### src/rtl/branch_resolve_queue_if.sv
// Fetch/decode handshake bundle for branch_resolve_queue: push side, resolve side,
// predictor update and recovery outputs.
interface branch_resolve_queue_if #(
  parameter int unsigned DEPTH      = 4,
  parameter int unsigned ADDR_WIDTH = 26,
  parameter int unsigned HIST_WIDTH = 4
);
  localparam int unsigned CNT_W = $clog2(DEPTH + 1);

  logic                  push_valid;
  logic                  push_ready;
  logic [ADDR_WIDTH-1:0] push_pc;
  logic                  push_pred;
  logic [HIST_WIDTH-1:0] push_hist;
  logic                  res_valid;
  logic                  res_is_branch;
  logic                  res_taken;
  logic                  upd_we;
  logic [ADDR_WIDTH-1:0] upd_pc;
  logic                  upd_pred;
  logic                  upd_correct;
  logic                  mispredict;
  logic [HIST_WIDTH-1:0] recover_hist;
  logic [CNT_W-1:0]      count;
  logic                  res_err;

  // Fetch/decode side (drives pushes and resolves)
  modport master (
    output push_valid, push_pc, push_pred, push_hist,
    output res_valid, res_is_branch, res_taken,
    input  push_ready, upd_we, upd_pc, upd_pred, upd_correct,
    input  mispredict, recover_hist, count, res_err
  );

  // Queue side
  modport slave (
    input  push_valid, push_pc, push_pred, push_hist,
    input  res_valid, res_is_branch, res_taken,
    output push_ready, upd_we, upd_pc, upd_pred, upd_correct,
    output mispredict, recover_hist, count, res_err
  );
endinterface

### src/rtl/branch_resolve_queue.sv
// In-flight branch prediction queue: issues predictor updates and mispredict recovery.
// Optional BRQ_STATS_EN adds saturating branch/mispredict counters.
module branch_resolve_queue #(
  parameter int unsigned DEPTH      = 4,
  parameter int unsigned ADDR_WIDTH = 26,
  parameter int unsigned HIST_WIDTH = 4
) (
  input  logic                  clk,
  input  logic                  rst,
  branch_resolve_queue_if.slave bus
`ifdef BRQ_STATS_EN
  ,
  output logic [31:0]           stat_branches,
  output logic [31:0]           stat_mispredicts
`endif
);
  localparam int unsigned PTR_W = $clog2(DEPTH);
  localparam int unsigned CNT_W = $clog2(DEPTH + 1);

  typedef struct packed {
    logic [ADDR_WIDTH-1:0] pc;
    logic                  pred;
    logic [HIST_WIDTH-1:0] hist;
  } entry_t;

  entry_t           mem [DEPTH];
  logic [PTR_W-1:0] rd_ptr;
  logic [PTR_W-1:0] wr_ptr;
  logic [CNT_W-1:0] count_q;

  entry_t head_c;
  logic   res_fire_c;
  logic   push_fire_c;
  logic   outcome_c;
  logic   mispred_c;

  assign bus.push_ready = !rst && (count_q < CNT_W'(DEPTH));
  assign bus.count      = count_q;

  // Head-of-queue decode for this cycle's resolve
  always_comb begin
    head_c      = mem[rd_ptr];
    res_fire_c  = bus.res_valid && (count_q != '0);
    push_fire_c = bus.push_valid && bus.push_ready;
    outcome_c   = bus.res_is_branch && bus.res_taken;
    mispred_c   = res_fire_c && (head_c.pred != outcome_c);
  end

  // Entry storage; wrong-path pushes are dropped on a mispredict
  always_ff @(posedge clk) begin
    if (!rst && push_fire_c && !mispred_c) begin
      mem[wr_ptr] <= '{pc: bus.push_pc, pred: bus.push_pred, hist: bus.push_hist};
    end
  end

  // Pointers, occupancy and registered update/recovery outputs
  always_ff @(posedge clk) begin
    if (rst) begin
      rd_ptr           <= '0;
      wr_ptr           <= '0;
      count_q          <= '0;
      bus.upd_we       <= 1'b0;
      bus.upd_pc       <= '0;
      bus.upd_pred     <= 1'b0;
      bus.upd_correct  <= 1'b0;
      bus.mispredict   <= 1'b0;
      bus.recover_hist <= '0;
      bus.res_err      <= 1'b0;
    end else begin
      bus.upd_we     <= res_fire_c && bus.res_is_branch;
      bus.mispredict <= mispred_c;

      if (bus.res_valid && (count_q == '0)) begin
        bus.res_err <= 1'b1;
      end

      if (res_fire_c && bus.res_is_branch) begin
        bus.upd_pc      <= head_c.pc;
        bus.upd_pred    <= head_c.pred;
        bus.upd_correct <= !mispred_c;
      end

      if (mispred_c) begin
        bus.recover_hist <= {head_c.hist[HIST_WIDTH-2:0], outcome_c};
        rd_ptr           <= rd_ptr + PTR_W'(1);
        wr_ptr           <= rd_ptr + PTR_W'(1);
        count_q          <= '0;
      end else begin
        if (res_fire_c) begin
          rd_ptr <= rd_ptr + PTR_W'(1);
        end
        if (push_fire_c) begin
          wr_ptr <= wr_ptr + PTR_W'(1);
        end
        count_q <= count_q + CNT_W'(push_fire_c) - CNT_W'(res_fire_c);
      end
    end
  end

`ifdef BRQ_STATS_EN
  // Saturating event counters aligned with the upd_we / mispredict strobes
  always_ff @(posedge clk) begin
    if (rst) begin
      stat_branches    <= '0;
      stat_mispredicts <= '0;
    end else begin
      if (res_fire_c && bus.res_is_branch && (stat_branches != '1)) begin
        stat_branches <= stat_branches + 32'(1);
      end
      if (mispred_c && (stat_mispredicts != '1)) begin
        stat_mispredicts <= stat_mispredicts + 32'(1);
      end
    end
  end
`endif

endmodule

### src/flat_wrapper.sv
// flat-port wrapper written by rule: the top's interface ports become plain ports
module branch_resolve_queue_flat 
#(
  parameter int unsigned DEPTH      = 4,
  parameter int unsigned ADDR_WIDTH = 26,
  parameter int unsigned HIST_WIDTH = 4
)
  (clk, rst, bus_push_valid, bus_push_pc, bus_push_pred, bus_push_hist, bus_res_valid, bus_res_is_branch, bus_res_taken, bus_push_ready, bus_upd_we, bus_upd_pc, bus_upd_pred, bus_upd_correct, bus_mispredict, bus_recover_hist, bus_count, bus_res_err);
  branch_resolve_queue_if #(.DEPTH(DEPTH), .ADDR_WIDTH(ADDR_WIDTH), .HIST_WIDTH(HIST_WIDTH)) bus_i ();
  input  logic clk;
  input  logic rst;
  input wire logic [$bits(bus_i.push_valid)-1:0] bus_push_valid;
  input wire logic [$bits(bus_i.push_pc)-1:0] bus_push_pc;
  input wire logic [$bits(bus_i.push_pred)-1:0] bus_push_pred;
  input wire logic [$bits(bus_i.push_hist)-1:0] bus_push_hist;
  input wire logic [$bits(bus_i.res_valid)-1:0] bus_res_valid;
  input wire logic [$bits(bus_i.res_is_branch)-1:0] bus_res_is_branch;
  input wire logic [$bits(bus_i.res_taken)-1:0] bus_res_taken;
  output wire logic [$bits(bus_i.push_ready)-1:0] bus_push_ready;
  output wire logic [$bits(bus_i.upd_we)-1:0] bus_upd_we;
  output wire logic [$bits(bus_i.upd_pc)-1:0] bus_upd_pc;
  output wire logic [$bits(bus_i.upd_pred)-1:0] bus_upd_pred;
  output wire logic [$bits(bus_i.upd_correct)-1:0] bus_upd_correct;
  output wire logic [$bits(bus_i.mispredict)-1:0] bus_mispredict;
  output wire logic [$bits(bus_i.recover_hist)-1:0] bus_recover_hist;
  output wire logic [$bits(bus_i.count)-1:0] bus_count;
  output wire logic [$bits(bus_i.res_err)-1:0] bus_res_err;
  assign bus_i.push_valid = bus_push_valid;
  assign bus_i.push_pc = bus_push_pc;
  assign bus_i.push_pred = bus_push_pred;
  assign bus_i.push_hist = bus_push_hist;
  assign bus_i.res_valid = bus_res_valid;
  assign bus_i.res_is_branch = bus_res_is_branch;
  assign bus_i.res_taken = bus_res_taken;
  assign bus_push_ready = bus_i.push_ready;
  assign bus_upd_we = bus_i.upd_we;
  assign bus_upd_pc = bus_i.upd_pc;
  assign bus_upd_pred = bus_i.upd_pred;
  assign bus_upd_correct = bus_i.upd_correct;
  assign bus_mispredict = bus_i.mispredict;
  assign bus_recover_hist = bus_i.recover_hist;
  assign bus_count = bus_i.count;
  assign bus_res_err = bus_i.res_err;
  branch_resolve_queue #(.DEPTH(DEPTH), .ADDR_WIDTH(ADDR_WIDTH), .HIST_WIDTH(HIST_WIDTH)) u_core (.clk(clk), .rst(rst), .bus(bus_i));
endmodule
### config.mk
export PLATFORM = ihp-sg13g2
export DESIGN_NAME = branch_resolve_queue_flat
export DESIGN_NICKNAME = d
export VERILOG_FILES = /design/src/rtl/branch_resolve_queue_if.sv /design/src/rtl/branch_resolve_queue.sv /design/src/flat_wrapper.sv
export SDC_FILE = /design/constraint.sdc
export NUM_CORES = 1
export LEC_CHECK = 0
export ABC_CLOCK_PERIOD_IN_PS = 3800
export BUFFER_PORTS_ARGS = -buffer_cell sg13g2_buf_4
export CAP_MARGIN = 20
export CORE_MARGIN = 20
export CORE_UTILIZATION = 40
export DETAILED_ROUTE_END_ITERATION = 8
export PLACE_DENSITY_LB_ADDON = 0.25
export SYNTH_ARGS = -nofsm -noshare
export SYNTH_HDL_FRONTEND = slang
export SYNTH_SLANG_ARGS = --single-unit
### constraint.sdc
create_clock -name clk -period 3.8 [get_ports clk]
set_input_delay 0.38 -clock clk [delete_from_list [all_inputs] [get_ports clk]]
set_output_delay 0.38 -clock clk [all_outputs]
set_load 0.02 [all_outputs]
# Word-level counts from Yosys, hierarchy flattened
# Memories as Yosys holds them, arrays and structs flattened. A register that Yosys moved wholly into a read port is not among the register bits.
# Cells that the tools add are included.
[totals]
regBits = 42
ram_bits = 124
input_bits = 37
elab_cells = 41
n_memories = 1
[op_classes]
n_addsub = 4
magnitude_cmp = 1
eq_ne = 1
muxes = 8
reduce_logical = 16
[memory_table]
columns = ["name", "words", "word_bits", "rd", "rd_clocked_by_memory_dff", "wr", "line", "source"]
rows = [
  ["u_core.mem", 4, 31, 1, 1, 1, "branch_resolve_queue.sv:26", "entry_t mem [DEPTH];"],
]
[op_table]
columns = ["operator", "count"]
rows = [
  ["2-bit 2-to-1 mux", 6],
  ["1-bit logical AND", 9],
  ["2-bit by 1-bit adder with 2-bit output (second input constant)", 2],
  ["2-bit nonzero test", 2],
  ["3-bit by 1-bit adder with 3-bit output", 1],
  ["3-bit zero test", 1],
  ["3-bit < comparator (second input constant)", 1],
  ["3-bit nonzero test", 1],
  ["3-bit by 1-bit subtractor with 3-bit output", 1],
  ["1-bit zero test", 2],
  ["1-bit 2-to-1 mux", 2],
  ["2-bit OR reduction", 1],
  ["1-bit != test", 1],
]

# Depth between registers and ports, before layout
# Gate-level depths: netlist of the first run.
[logic_depth]
depth_word = 7
depth_mapped = 8
ltp_nobuf = 5

# Worst setup path before layout of the first run
# Ideal clock, no wire load.
[synth_path]
path_type = "input -> register"
start = "in rst"
end = "mem u_core.mem[2][0] (netlist name)"
setup_time_ns = 0.122
t_arrival_ns = 1.452
t_required_ns = 3.678
slack_ns = 2.227
cell_stages = 6
n_path_buf = 2
cell_sequence = "buf_1 > nor2_1 > nand2_1 > nor4_2 > buf_8 > mux2_1"
[synth_between]
elab_chain_len = 7
[synth_rtl]
columns = ["element", "line", "source"]
rows = [
  ["from (decl)", "flat_wrapper.sv:11", "input logic rst;"],
  ["1-bit zero test", "branch_resolve_queue.sv:37", "assign bus.push_ready = !rst && (count_q < CNT_W'(DEPTH));"],
  ["1-bit logical AND", "branch_resolve_queue.sv:37", ""],
  ["named net bus_push_ready", "flat_wrapper.sv:19", "output wire logic [$bits(bus_i.push_ready)-1:0] bus_push_ready;"],
  ["1-bit logical AND", "branch_resolve_queue.sv:44", "push_fire_c = bus.push_valid && bus.push_ready;"],
  ["1-bit logical AND (2 in series)", "branch_resolve_queue.sv:51", "if (!rst && push_fire_c && !mispred_c) begin"],
  ["1-bit 2-to-1 mux", "branch_resolve_queue.sv:51", ""],
  ["1-bit 2-to-1 mux (not written as such)", "branch_resolve_queue.sv:52", "mem[wr_ptr] <= '{pc: bus.push_pc, pred: bus.push_pred, hist: bus.push_hist};"],
  ["to (decl)", "branch_resolve_queue.sv:26", ""],
]
# The timed path passes the listed nets, and every way through them passes these cells.

==> results.md, run 1 <==
- Hold buffer count at CTS: 0
- Leakage power: 1027 nW
- Layout Skew: 0.005038 ns
- Pwr Total: 5.327 mW
- Fill cells: 1,639
- ANT cells: 0
- Vias per cell: 5.516
- # Post-CTS Setup Buffers: 0
- PD cells: 318.8 nW/um2
- Vias: 4,385
- DP Worst Slack: 1.290 ns
- Slew @ Worst Pin: 0.4779 ns
- Max clock buf depth: 3
- Psw: 0.8593 mW
- # resized after CTS: 0
- # port buffers: 74
- Sw Ratio: 0.1613
- Main combinational cell family by area after synthesis: multiplexers
- Xor/xnor share of the synthesized area: 0.007834
- Final worst slack: 1.327 ns
- Synth area leaders: dfrbpq_1 62%, mux2_1 17%, mux4_1 8.8%
- Sink Count: 164
- Starting density of the core: 0.4155
- Antenna viol nets, final: 0
- CP Max Fanout: 8
- Max-fanout violation count: 1
- First-pass GRT wire length: 35,870 um
- WL per Instance: 29.00 um
- Wire length after detailed routing: 23,050 um
- Tmin final: 2.473 ns
- Grt ovf: 0
- DPL Wire Length: 17,240 um
- VDD IR max: 3836 uV
- Status: complete, but fails checks
- Synthesis Warnings: 1
- Die height: 220.1 um
- Htree depth: 5
- Vias in the first global route: 4,921
- Area fraction in compound gates after synthesis: 0.02714
- Final hold viol count: 0
- Largest net degree at the start of global routing: 17
- Die ar.: 48,430 um2
- Share of the synthesized area in the top cell type: 0.6195
- Violated checks: fanout limit
- Gpl congestion: 0.5028
- Simple-gate share of the synthesized area: 0.06212
- Synth area leader: dfrbpq_1
- Core Region: 31,210 um2
- Slew headroom: 0.8094
- Post-synthesis mux area share: 0.2560
- Total CTS buffers: 49
- Drt pass-1 iters: 4
- Max-slew violation count: 0
- Clock network fraction of design power: 0.340
- RSZ-0062 raised after global routing: no
- Power share of the combinational group: 0.089
- Mean post-synth cell area: 25.99 um2
- Root Driver: buf_8
- Total track usage: 0.06583
- Final Cycle Share: 0.6507
- Fin Setup TNS: 0 ns
- Iter 0 DRT Violations: 172
- Crit end category: register
- Crit path arrival time: 2.72 ns
- Commonest cells post-synth: 164 x dfrbpq_1, 120 x mux2_1, 68 x nand2_1
- Nets: 830
- Worst EP required: 4.05 ns
- Setup violators final: 0
- Fmax: 404.4 MHz
- Max-Cap Viols: 0
- Synth Cell Area: 12,970 um2
- Post-route DRC: 0
- Clk slew on worst S/H paths: 0.03 ns
- Site Rows: 46
- DIE WIDTH: 220.1 um
- Critical Path Source Type: register
- Cell internal pwr: 4.467 mW
- Clock Latency Late Sink: 0.37 ns
- Hold Path Class: primary input to register
- Number of distinct library cells after synthesis: 26
- Mapped Cells: 499
- Crit path kind: register to register
- # IOs: 76
- Top_reg_cell synth: dfrbpq_1
- Area grow syn2layout: 28.85%
- Synthesis-stage register bit count: 164
- Well Taps: 0
- Initial antenna violation count: 0
- Share of cells above drive strength 1: 0.1597
- TritonCTS clock tree: done
- Post-synthesis sequential area ratio: 0.6195
- Sequential power share: 0.571
- Count leader, synth: dfrbpq_1
-- flip-flops by register name, summed over array words and instances, names as in the netlist, named ones only --
| name | flops |
|---|---|
| u_core.bus.count | 3 |
| u_core.bus.mispredict | 1 |
| u_core.bus.recover_hist | 4 |
| u_core.bus.res_err | 1 |
| u_core.bus.upd_correct | 1 |
| u_core.bus.upd_pc | 26 |
| u_core.bus.upd_pred | 1 |
| u_core.bus.upd_we | 1 |
| u_core.mem | 120 |
| u_core.rd_ptr | 2 |
| u_core.wr_ptr | 2 |
-- final cells by class --
cell class | count | area (um2) | share of cell area
clock buffer | 49 | 1504 | 0.09001
clock inverter | 4 | 21.77 | 0.001303
inverter | 4 | 21.77 | 0.001303
multi-input combinational | 297 | 4580 | 0.2741
sequential | 164 | 8034 | 0.4808
tie | 164 | 1190 | 0.07123
timing repair buffer | 113 | 1359 | 0.08133
-- final timing paths --
path | depth (start not counted) | slack (ns) | to | start
max | 8 | 1.33 | u_core.mem[0][20]$_DFFE_PP_ | register
min | 2 | 0.21 | u_core.mem[1][7]$_DFFE_PP_ | bus_push_pc[2]
min reg2reg | 2 | 0.28 | u_core.bus.res_err$_SDFFE_PP0P_ | u_core.bus.res_err$_SDFFE_PP0P_
max reg2reg | 8 | 1.33 | u_core.mem[0][20]$_DFFE_PP_ | register
-- power by group through the flow --
stage / sequential [mW] / clock (mW) / combinational, mW
detailed placement: 3.07 / 0 / 0.472
global route: 3.07 / 1.91 / 0.521
CTS: 3.05 / 1.83 / 0.478
finish: 3.04 / 1.81 / 0.475
floorplan: 3.01 / 0 / 0.371
global placement: 3.04 / 0 / 0.458
-- layout by cell type, fill, tap and decap left out --
cell type	n
nor3_1	4
buf_1	38
buf_16	16
nor4_2	1
buf_2	1
nand3_1	1
buf_8	33
or4_1	1
tiehi	164
mux4_1	30
nand2b_1	2
xor2_1	2
a22oi_1	1
dfrbpq_1	164
nor4_1	1
nand4_1	1
nor3_2	2
a221oi_1	1
o21ai_1	1
nor2_1	18
nand2_1	68
a21oi_1	35
xnor2_1	5
inv_1	8
mux2_1	120
buf_4	74
and2_1	3
-- worst max-delay path, cell delays in order, from the launching register on --
cell	delay, ns
dfrbpq_1	0.39
mux4_1	0.38
xnor2_1	0.12
and2_1	0.18
buf_1	0.21
or4_1	0.28
buf_1	0.29
buf_1	0.28
mux2_1	0.21
-- routing by layer --
metal,vias to the layer above,wire length [um],track usage
Metal5,-,0,0
Metal4,0,73,0
Metal3,15,10340,0.1051
Metal2,1993,12650,0.1648
Metal1,2377,-,-
-- logic make-up (layout without fill, tap and decap cells) --
| group | count (synthesis) | after routing |
|---|---|---|
| AO/OA/AOI/OAI | 38 | 38 |
| AND/OR/NAND/NOR | 102 | 102 |
| buffers and inverters | 37 | 170 |
| multiplexers | 150 | 150 |
| flip-flops | 164 | 164 |
| XOR/XNOR | 7 | 7 |
| other | 1 | 164 |
-- stage by stage --
stage                     area (um2)  hold slack [ns]    util  instances
final                          16710           0.2107  0.5353        795
after global routing           16710           0.1808  0.5353        795
after CTS                      16710           0.1877  0.5353        795
after detailed placement       15180           0.2843  0.4865        742
after global placement         15180           0.2781  0.4865        742
after floorplan                14150           0.2986       -        662
Power figures use the tool's default switching activity.
==> run 2: changes to the inputs <==
--- a/config.mk
+++ b/config.mk
@@ -5,7 +5,7 @@
 export SDC_FILE = /design/constraint.sdc
 export NUM_CORES = 1
 export LEC_CHECK = 0
-export ABC_CLOCK_PERIOD_IN_PS = 3800
+export ABC_CLOCK_PERIOD_IN_PS = 2000
 export BUFFER_PORTS_ARGS = -buffer_cell sg13g2_buf_4
 export CAP_MARGIN = 20
 export CORE_MARGIN = 20
==> constraint.sdc (replaced) <==
create_clock -name clk -period 2 [get_ports clk]
set_input_delay 0.2 -clock clk [delete_from_list [all_inputs] [get_ports clk]]
set_output_delay 0.2 -clock clk [all_outputs]
set_load 0.02 [all_outputs]
==> results.md, run 2 (synthesis results as in run 1) <==
- Status: complete, but fails checks
- Violated checks: fanout limit
- Crit path arrival time: 2.04 ns (-0.68 ns)
- Layout Skew: 0.01324 ns (+0.008203 ns)
- Crit-path most repeated cell: buf_1
- Clk slew on worst S/H paths: 0.03 ns (about the same)
- Root Driver: buf_8
- First-pass GRT wire length: 35,600 um (-0.74%)
- CP Max Fanout: 8 (unchanged)
- Fill cells: 1,598 (-2.5%)
- Max-Cap Viols: 0 (unchanged)
- Sink Count: 164 (unchanged)
- Metal4 WL: 67 um (-8.2%)
- Fmax: 561.2 MHz (+39%)
- CP max stage delay: 0.43 ns (+0.04 ns)
- TritonCTS clock tree: done
- Largest registers: u_core.mem x120, u_core.bus.upd_pc x26, u_core.bus.recover_hist x4
- Gpl congestion: 0.5024 (about the same)
- Crit end category: register
- Metal2 wire length: 12,690 um (+0.37%)
- Hold Path Class: primary input to register
- Storage cell area: 8034 um2 (unchanged)
- Crit path kind: register to register
- Drt pass-1 iters: 4 (unchanged)
- Setup violators final: 0 (unchanged)
- Placed Cells: 746 (+0.54%)
- # IOs: 76 (unchanged)
- Top Family by Delay on Critical Path: buffers and inverters
- Die ar.: 48,430 um2 (unchanged)
- DR WL Metal3: 10,350 um (+0.15%)
- Final hold viol count: 0 (unchanged)
- Grt ovf: 0 (unchanged)
- Slew headroom: 0.8295 (+0.02013)
- Htree depth: 5 (unchanged)
- Clock Latency Late Sink: 0.38 ns (about the same)
- ANT cells: 0 (unchanged)
- Site Rows: 46 (unchanged)
- Commonest cells after routing, fill and taps aside: 164 x dfrbpq_1, 164 x tiehi, 120 x mux2_1, 74 x buf_4, 68 x nand2_1
- Worst EP required: 2.25 ns (-1.80 ns)
- Wire length after detailed routing: 23,110 um (+0.25%)
- Fin Setup TNS: 0 ns (unchanged)
- PD cells: 598.4 nW/um2 (+88%)
- Total CTS buffers: 49 (unchanged)
- Core Region: 31,210 um2 (unchanged)
- Max clock buf depth: 3 (unchanged)
- # port buffers: 74 (unchanged)
- Initial antenna violation count: 0 (unchanged)
- Nets: 847 (+2.0%)
- Well Taps: 0 (unchanged)
- Leakage power: 1021 nW (-0.55%)
- Cell Count, Final, Fillers Out: 812 (+2.1%)
- Max reg flops: 120 (unchanged)
- Top reg by flops: u_core.mem
- Critical Path Source Type: register
- RSZ-0062 raised after global routing: no
- Final Cycle Share: 0.8910 (+0.2403)
- Post-route DRC: 0 (unchanged)
- Largest net degree at the start of global routing: 17 (unchanged)
- Vias in the first global route: 4,919 (-0.041%)
- Die height: 220.1 um (unchanged)
- CP max-delay cell: buf_1
- DPL Wire Length: 17,140 um (-0.59%)
- DIE WIDTH: 220.1 um (unchanged)
- Iter 0 DRT Violations: 170 (-1.2%)
- Starting density of the core: 0.4155 (unchanged)
- Buf+Inv Stages, Crit Path: 3 (unchanged)
- WL per Instance: 28.46 um (-1.9%)
- Reg2Reg Setup Slack: 0.22 ns (-1.11 ns)
- Share of cells above drive strength 1: 0.1589 (-0.0008814)
- Slew @ Worst Pin: 0.4274 ns (-0.05048 ns)
- Post-layout util: 0.5432 (+0.007847)
- VDD IR max: 10,840 uV (+180%)
- Max-fanout violation count: 1 (unchanged)
- Max-slew violation count: 0 (unchanged)
- Area grow syn2layout: 30.74%
- Antenna viol nets, final: 0 (unchanged)
- # resized after CTS: 0 (unchanged)
- Vias per cell: 5.447 (-1.2%)
- Tmin final: 1.782 ns (-0.6907 ns)
- Total track usage: 0.06575 (-0.00008031)
- Vias: 4,423 (+0.87%)
- Cells along the critical path: buf_1 -> buf_1 -> buf_1 -> mux4_1 -> nand2_1 -> a21oi_1
- Area occupied by multi-input gates: 4580 um2 (unchanged)
-- run 2: cell types whose count changed in the layout (fill, tap and decap cells not counted) --
cell | before | now
buf_1 | 38 | 40
buf_2 | 1 | 3
dlygate4sd3_1 | 0 | 13
-- run 2: cell type report --
cell class / instances / share of cell area
clock buffer: 49 / 0.08871
clock inverter: 4 / 0.001284
inverter: 4 / 0.001284
timing repair buffer: 130 / 0.09460
sequential: 164 / 0.4738
tie: 164 / 0.07020
multi-input combinational: 297 / 0.2701
-- run 2: through the flow --
stage / hold slack [ns] / power (mW) / setup WS (ns) / cell area, um2
2_1_floorplan: 0.2986 / 6.425 / 0.5178 / 14150
3_3_place_gp: 0.2895 / 6.657 / 0.1968 / 15220
3_5_place_dp: 0.2917 / 6.719 / 0.1787 / 15220
4_1_cts: 0.0005504 / 10.18 / 0.1769 / 16760
5_1_grt: 0.004535 / 10.50 / 0.09292 / 16960
6_report: 0.03227 / 10.15 / 0.2180 / 16960
-- run 2: repair_timing --
action                                  CTS  global route
endpoints found under the setup margin    0             0
hold buffers                              1            12
hold endpoints to repair                  5            37
setup buffers                             0             0
-- run 2: where the power goes --
group	switching (mW)	internal, mW	total [mW]
logic	0.298	0.617	0.915
clock network	1.08	2.38	3.45
registers	0.269	5.51	5.78
total	1.64	8.50	10.1
-- run 2: path summary, 6_finish.rpt --
check / from / end / depth (start not counted)
hold reg to reg: u_core.bus.upd_pc[25]$_SDFFE_PP0P_ / u_core.bus.upd_pc[25]$_SDFFE_PP0P_ / 2
setup reg to reg: register / u_core.bus.upd_pc[22]$_SDFFE_PP0P_ / 6
hold / removal: bus_push_pc[19] / u_core.mem[3][24]$_DFFE_PP_ / 2
setup / recovery: register / u_core.bus.upd_pc[22]$_SDFFE_PP0P_ / 6
-- run 2: routing by layer --
metal / part of all wire / GRT usage
Metal3: 0.45 / 0.1055
Metal2: 0.55 / 0.1639
Metal4: 0.0029 / 0
Metal5: 0 / 0
-- run 2: worst register-to-register path: stages, from the launching register on --
cell and delay (ns):
dfrbpq_1 0.19, buf_1 0.21, buf_1 0.40, buf_1 0.43
mux4_1 0.32, nand2_1 0.05, a21oi_1 0.06
==> run 3: changes to the inputs <==
--- a/config.mk
+++ b/config.mk
@@ -11,6 +11,7 @@
 export CORE_MARGIN = 20
 export CORE_UTILIZATION = 40
 export DETAILED_ROUTE_END_ITERATION = 8
+export GPL_TIMING_DRIVEN = 0
 export PLACE_DENSITY_LB_ADDON = 0.25
 export SYNTH_ARGS = -nofsm -noshare
 export SYNTH_HDL_FRONTEND = slang
==> results.md, run 3 (synthesis results as in run 1) <==
- Status: complete, but fails checks
- Violated checks: fanout limit
- Max-fanout violation count: 1 (unchanged)
- # port buffers: 73 (-1.4%)
- Largest net degree at the start of global routing: 17 (unchanged)
- Die height: 220.1 um (unchanged)
- Leakage power: 1002 nW (-1.9%)
- Largest registers: u_core.mem x120, u_core.bus.upd_pc x26, u_core.bus.recover_hist x4
- Well Taps: 0 (unchanged)
- Site Rows: 46 (unchanged)
- CP max stage delay: 0.28 ns (-0.15 ns)
- DR WL Metal3: 11,100 um (+7.3%)
- Cell internal pwr: 8.505 mW (about the same)
- RSZ-0062 raised after global routing: no
- Fmax: 532.8 MHz (-5.1%)
- Max reg flops: 120 (unchanged)
- First-pass GRT wire length: 38,040 um (+6.9%)
- PD cells: 593.5 nW/um2 (-0.83%)
- Hold Path Class: primary input to register
- DIE WIDTH: 220.1 um (unchanged)
- Crit path kind: register to register
- Share of cells above drive strength 1: 0.1903 (+0.03144)
- Placed Area: 15,420 um2 (+1.3%)
- Clock network fraction of design power: 0.339 (about the same)
- Total CTS buffers: 49 (unchanged)
- Grt ovf: 0 (unchanged)
- Antenna viol nets, final: 0 (unchanged)
- Clock Latency Late Sink: 0.38 ns (about the same)
- Vias in the first global route: 5,072 (+3.1%)
- Crit path arrival time: 2.13 ns (+0.09 ns)
- Htree depth: 5 (unchanged)
- Layout Skew: 0.009208 ns (-0.004033 ns)
- Nets: 860 (+1.5%)
- Commonest cells after routing, fill and taps aside: 164 x dfrbpq_1, 164 x tiehi, 120 x mux2_1, 77 x buf_4, 68 x nand2_1
- Sink Count: 164 (unchanged)
- DP Worst Slack: -0.1545 ns (-0.3331 ns)
- Slew headroom: 0.8071 (-0.02241)
- Vias per cell: 5.472 (+0.45%)
- Worst EP required: 2.25 ns (about the same)
- Final Cycle Share: 0.9384 (+0.04740)
- Total track usage: 0.07123 (+0.005481)
- VDD IR max: 5361 uV (-51%)
- Area grow syn2layout: 31.84%
- Final hold viol count: 0 (unchanged)
- Post-layout util: 0.5478 (+0.004592)
- ANT cells: 0 (unchanged)
- DPL Wire Length: 19,100 um (+11%)
- Drt pass-1 iters: 4 (unchanged)
- Max Used Layer: Metal4
- Critical Path Source Type: register
- Gpl congestion: 0.5045 (+0.42%)
- Slew @ Worst Pin: 0.4837 ns (+0.05620 ns)
- Top Family by Delay on Critical Path: buffers and inverters
- Final worst slack: 0.1232 ns (-0.09481 ns)
- Iter 0 DRT Violations: 176 (+3.5%)
- Post-route DRC: 0 (unchanged)
- Post-route cell area: 17,100 um2 (+0.85%)
- Sw Ratio: 0.1617 (-0.0002686)
- Max clock buf depth: 3 (unchanged)
- Clk slew on worst S/H paths: 0.03 ns (about the same)
- Top reg by flops: u_core.mem
- Die ar.: 48,430 um2 (unchanged)
- Initial antenna violation count: 0 (unchanged)
- Tmin final: 1.877 ns (+0.09481 ns)
- Metal4 WL: 71 um (+6.0%)
- TritonCTS clock tree: done
- Core Region: 31,210 um2 (unchanged)
- Wire length after detailed routing: 24,910 um (+7.8%)
- Max-Cap Viols: 0 (unchanged)
- Cells along the critical path: buf_4 -> mux4_1 -> xnor2_1 -> and2_1 -> buf_4 -> buf_2 -> nor4_2 -> buf_1 -> buf_8 -> buf_2 -> mux2_1
- # IOs: 76 (unchanged)
- Power share of the combinational group: 0.091 (about the same)
- Crit end category: register
- Fill cells: 1,641 (+2.7%)
- Setup violators final: 0 (unchanged)
- WL per Instance: 30.19 um (+6.1%)
- Sequential power share: 0.569 (about the same)
- Buf+Inv Stages, Crit Path: 6 (+3)
- Max-slew violation count: 0 (unchanged)
- Vias: 4,514 (+2.1%)
- Root Driver: buf_8
- CP max-delay cell: mux4_1
- Min Hold Slack: 0.03158 ns (-0.0006987 ns)
- CP Max Fanout: 8 (unchanged)
- Metal2 wire length: 13,730 um (+8.2%)
- Psw: 1.641 mW (-0.16%)
- Starting density of the core: 0.4155 (unchanged)
run 3: cell types whose count changed in the layout (fill, tap and decap cells not counted), sizes merged:
cell         delta
buf            +20
dlygate4sd3     -7
run 3: worst register-to-register path, delay by kind of cell (launching register included):
family                 cells  stage delay [ns]
XOR/XNOR                   1             0.14
buffers and inverters      6             0.69
flip-flops                 1             0.17
multiplexers               2             0.48
AND/OR/NAND/NOR            2             0.28
run 3: through the flow:
stage	cells	total power [mW]	setup TNS [ns]
4_1_cts	825	10.19	0
5_1_grt	825	10.47	0
3_5_place_dp	764	6.729	-3.171
6_report	825	10.15	0
3_3_place_gp	735	6.650	0
2_1_floorplan	662	6.425	0
run 3: layout make-up:
cell class	instances	area, um2	area share
clock buffer	49	1504	0.08797
timing repair buffer	110	1417	0.08287
sequential	164	8034	0.4699
clock inverter	4	21.77	0.001273
tie	164	1190	0.06961
multi-input combinational	297	4583	0.2680
inverter	4	21.77	0.001273
buffer	33	326.6	0.01910
run 3: final timing paths:
| check | depth (start not counted) | from | slack [ns] | end |
|---|---|---|---|---|
| max | 11 | register | 0.12 | u_core.mem[2][19]$_DFFE_PP_ |
| min | 2 | bus_push_pc[19] | 0.03 | u_core.mem[1][24]$_DFFE_PP_ |
| max reg2reg | 11 | register | 0.12 | u_core.mem[2][19]$_DFFE_PP_ |
| min reg2reg | 2 | u_core.bus.res_err$_SDFFE_PP0P_ | 0.28 | u_core.bus.res_err$_SDFFE_PP0P_ |
run 3: what timing repair did:
item / 4_1_cts / 5_1_grt
setup endpoints to repair: 28 / 75
gates cloned: 0 / 0
endpoints found under the hold margin: 16 / 0
pin swaps: 1 / 0
setup buffers: 2 / 0
hold buffers: 6 / 0
gates resized for setup: 5 / 10
run 3: metal layers:
layer / global-route usage / vias to the layer above
Metal4: 0 / 0
Metal5: 0 / -
Metal1: - / 2429
Metal2: 0.1791 / 2067
Metal3: 0.1131 / 18
run 3: power by group through the flow:
stage	Combinational, mW	Clock [mW]	Sequential, mW
floorplan	0.706	0	5.72
global placement	0.876	0	5.77
detailed placement	0.910	0	5.82
CTS	0.928	3.48	5.78
global route	1.01	3.62	5.84
finish	0.927	3.44	5.78
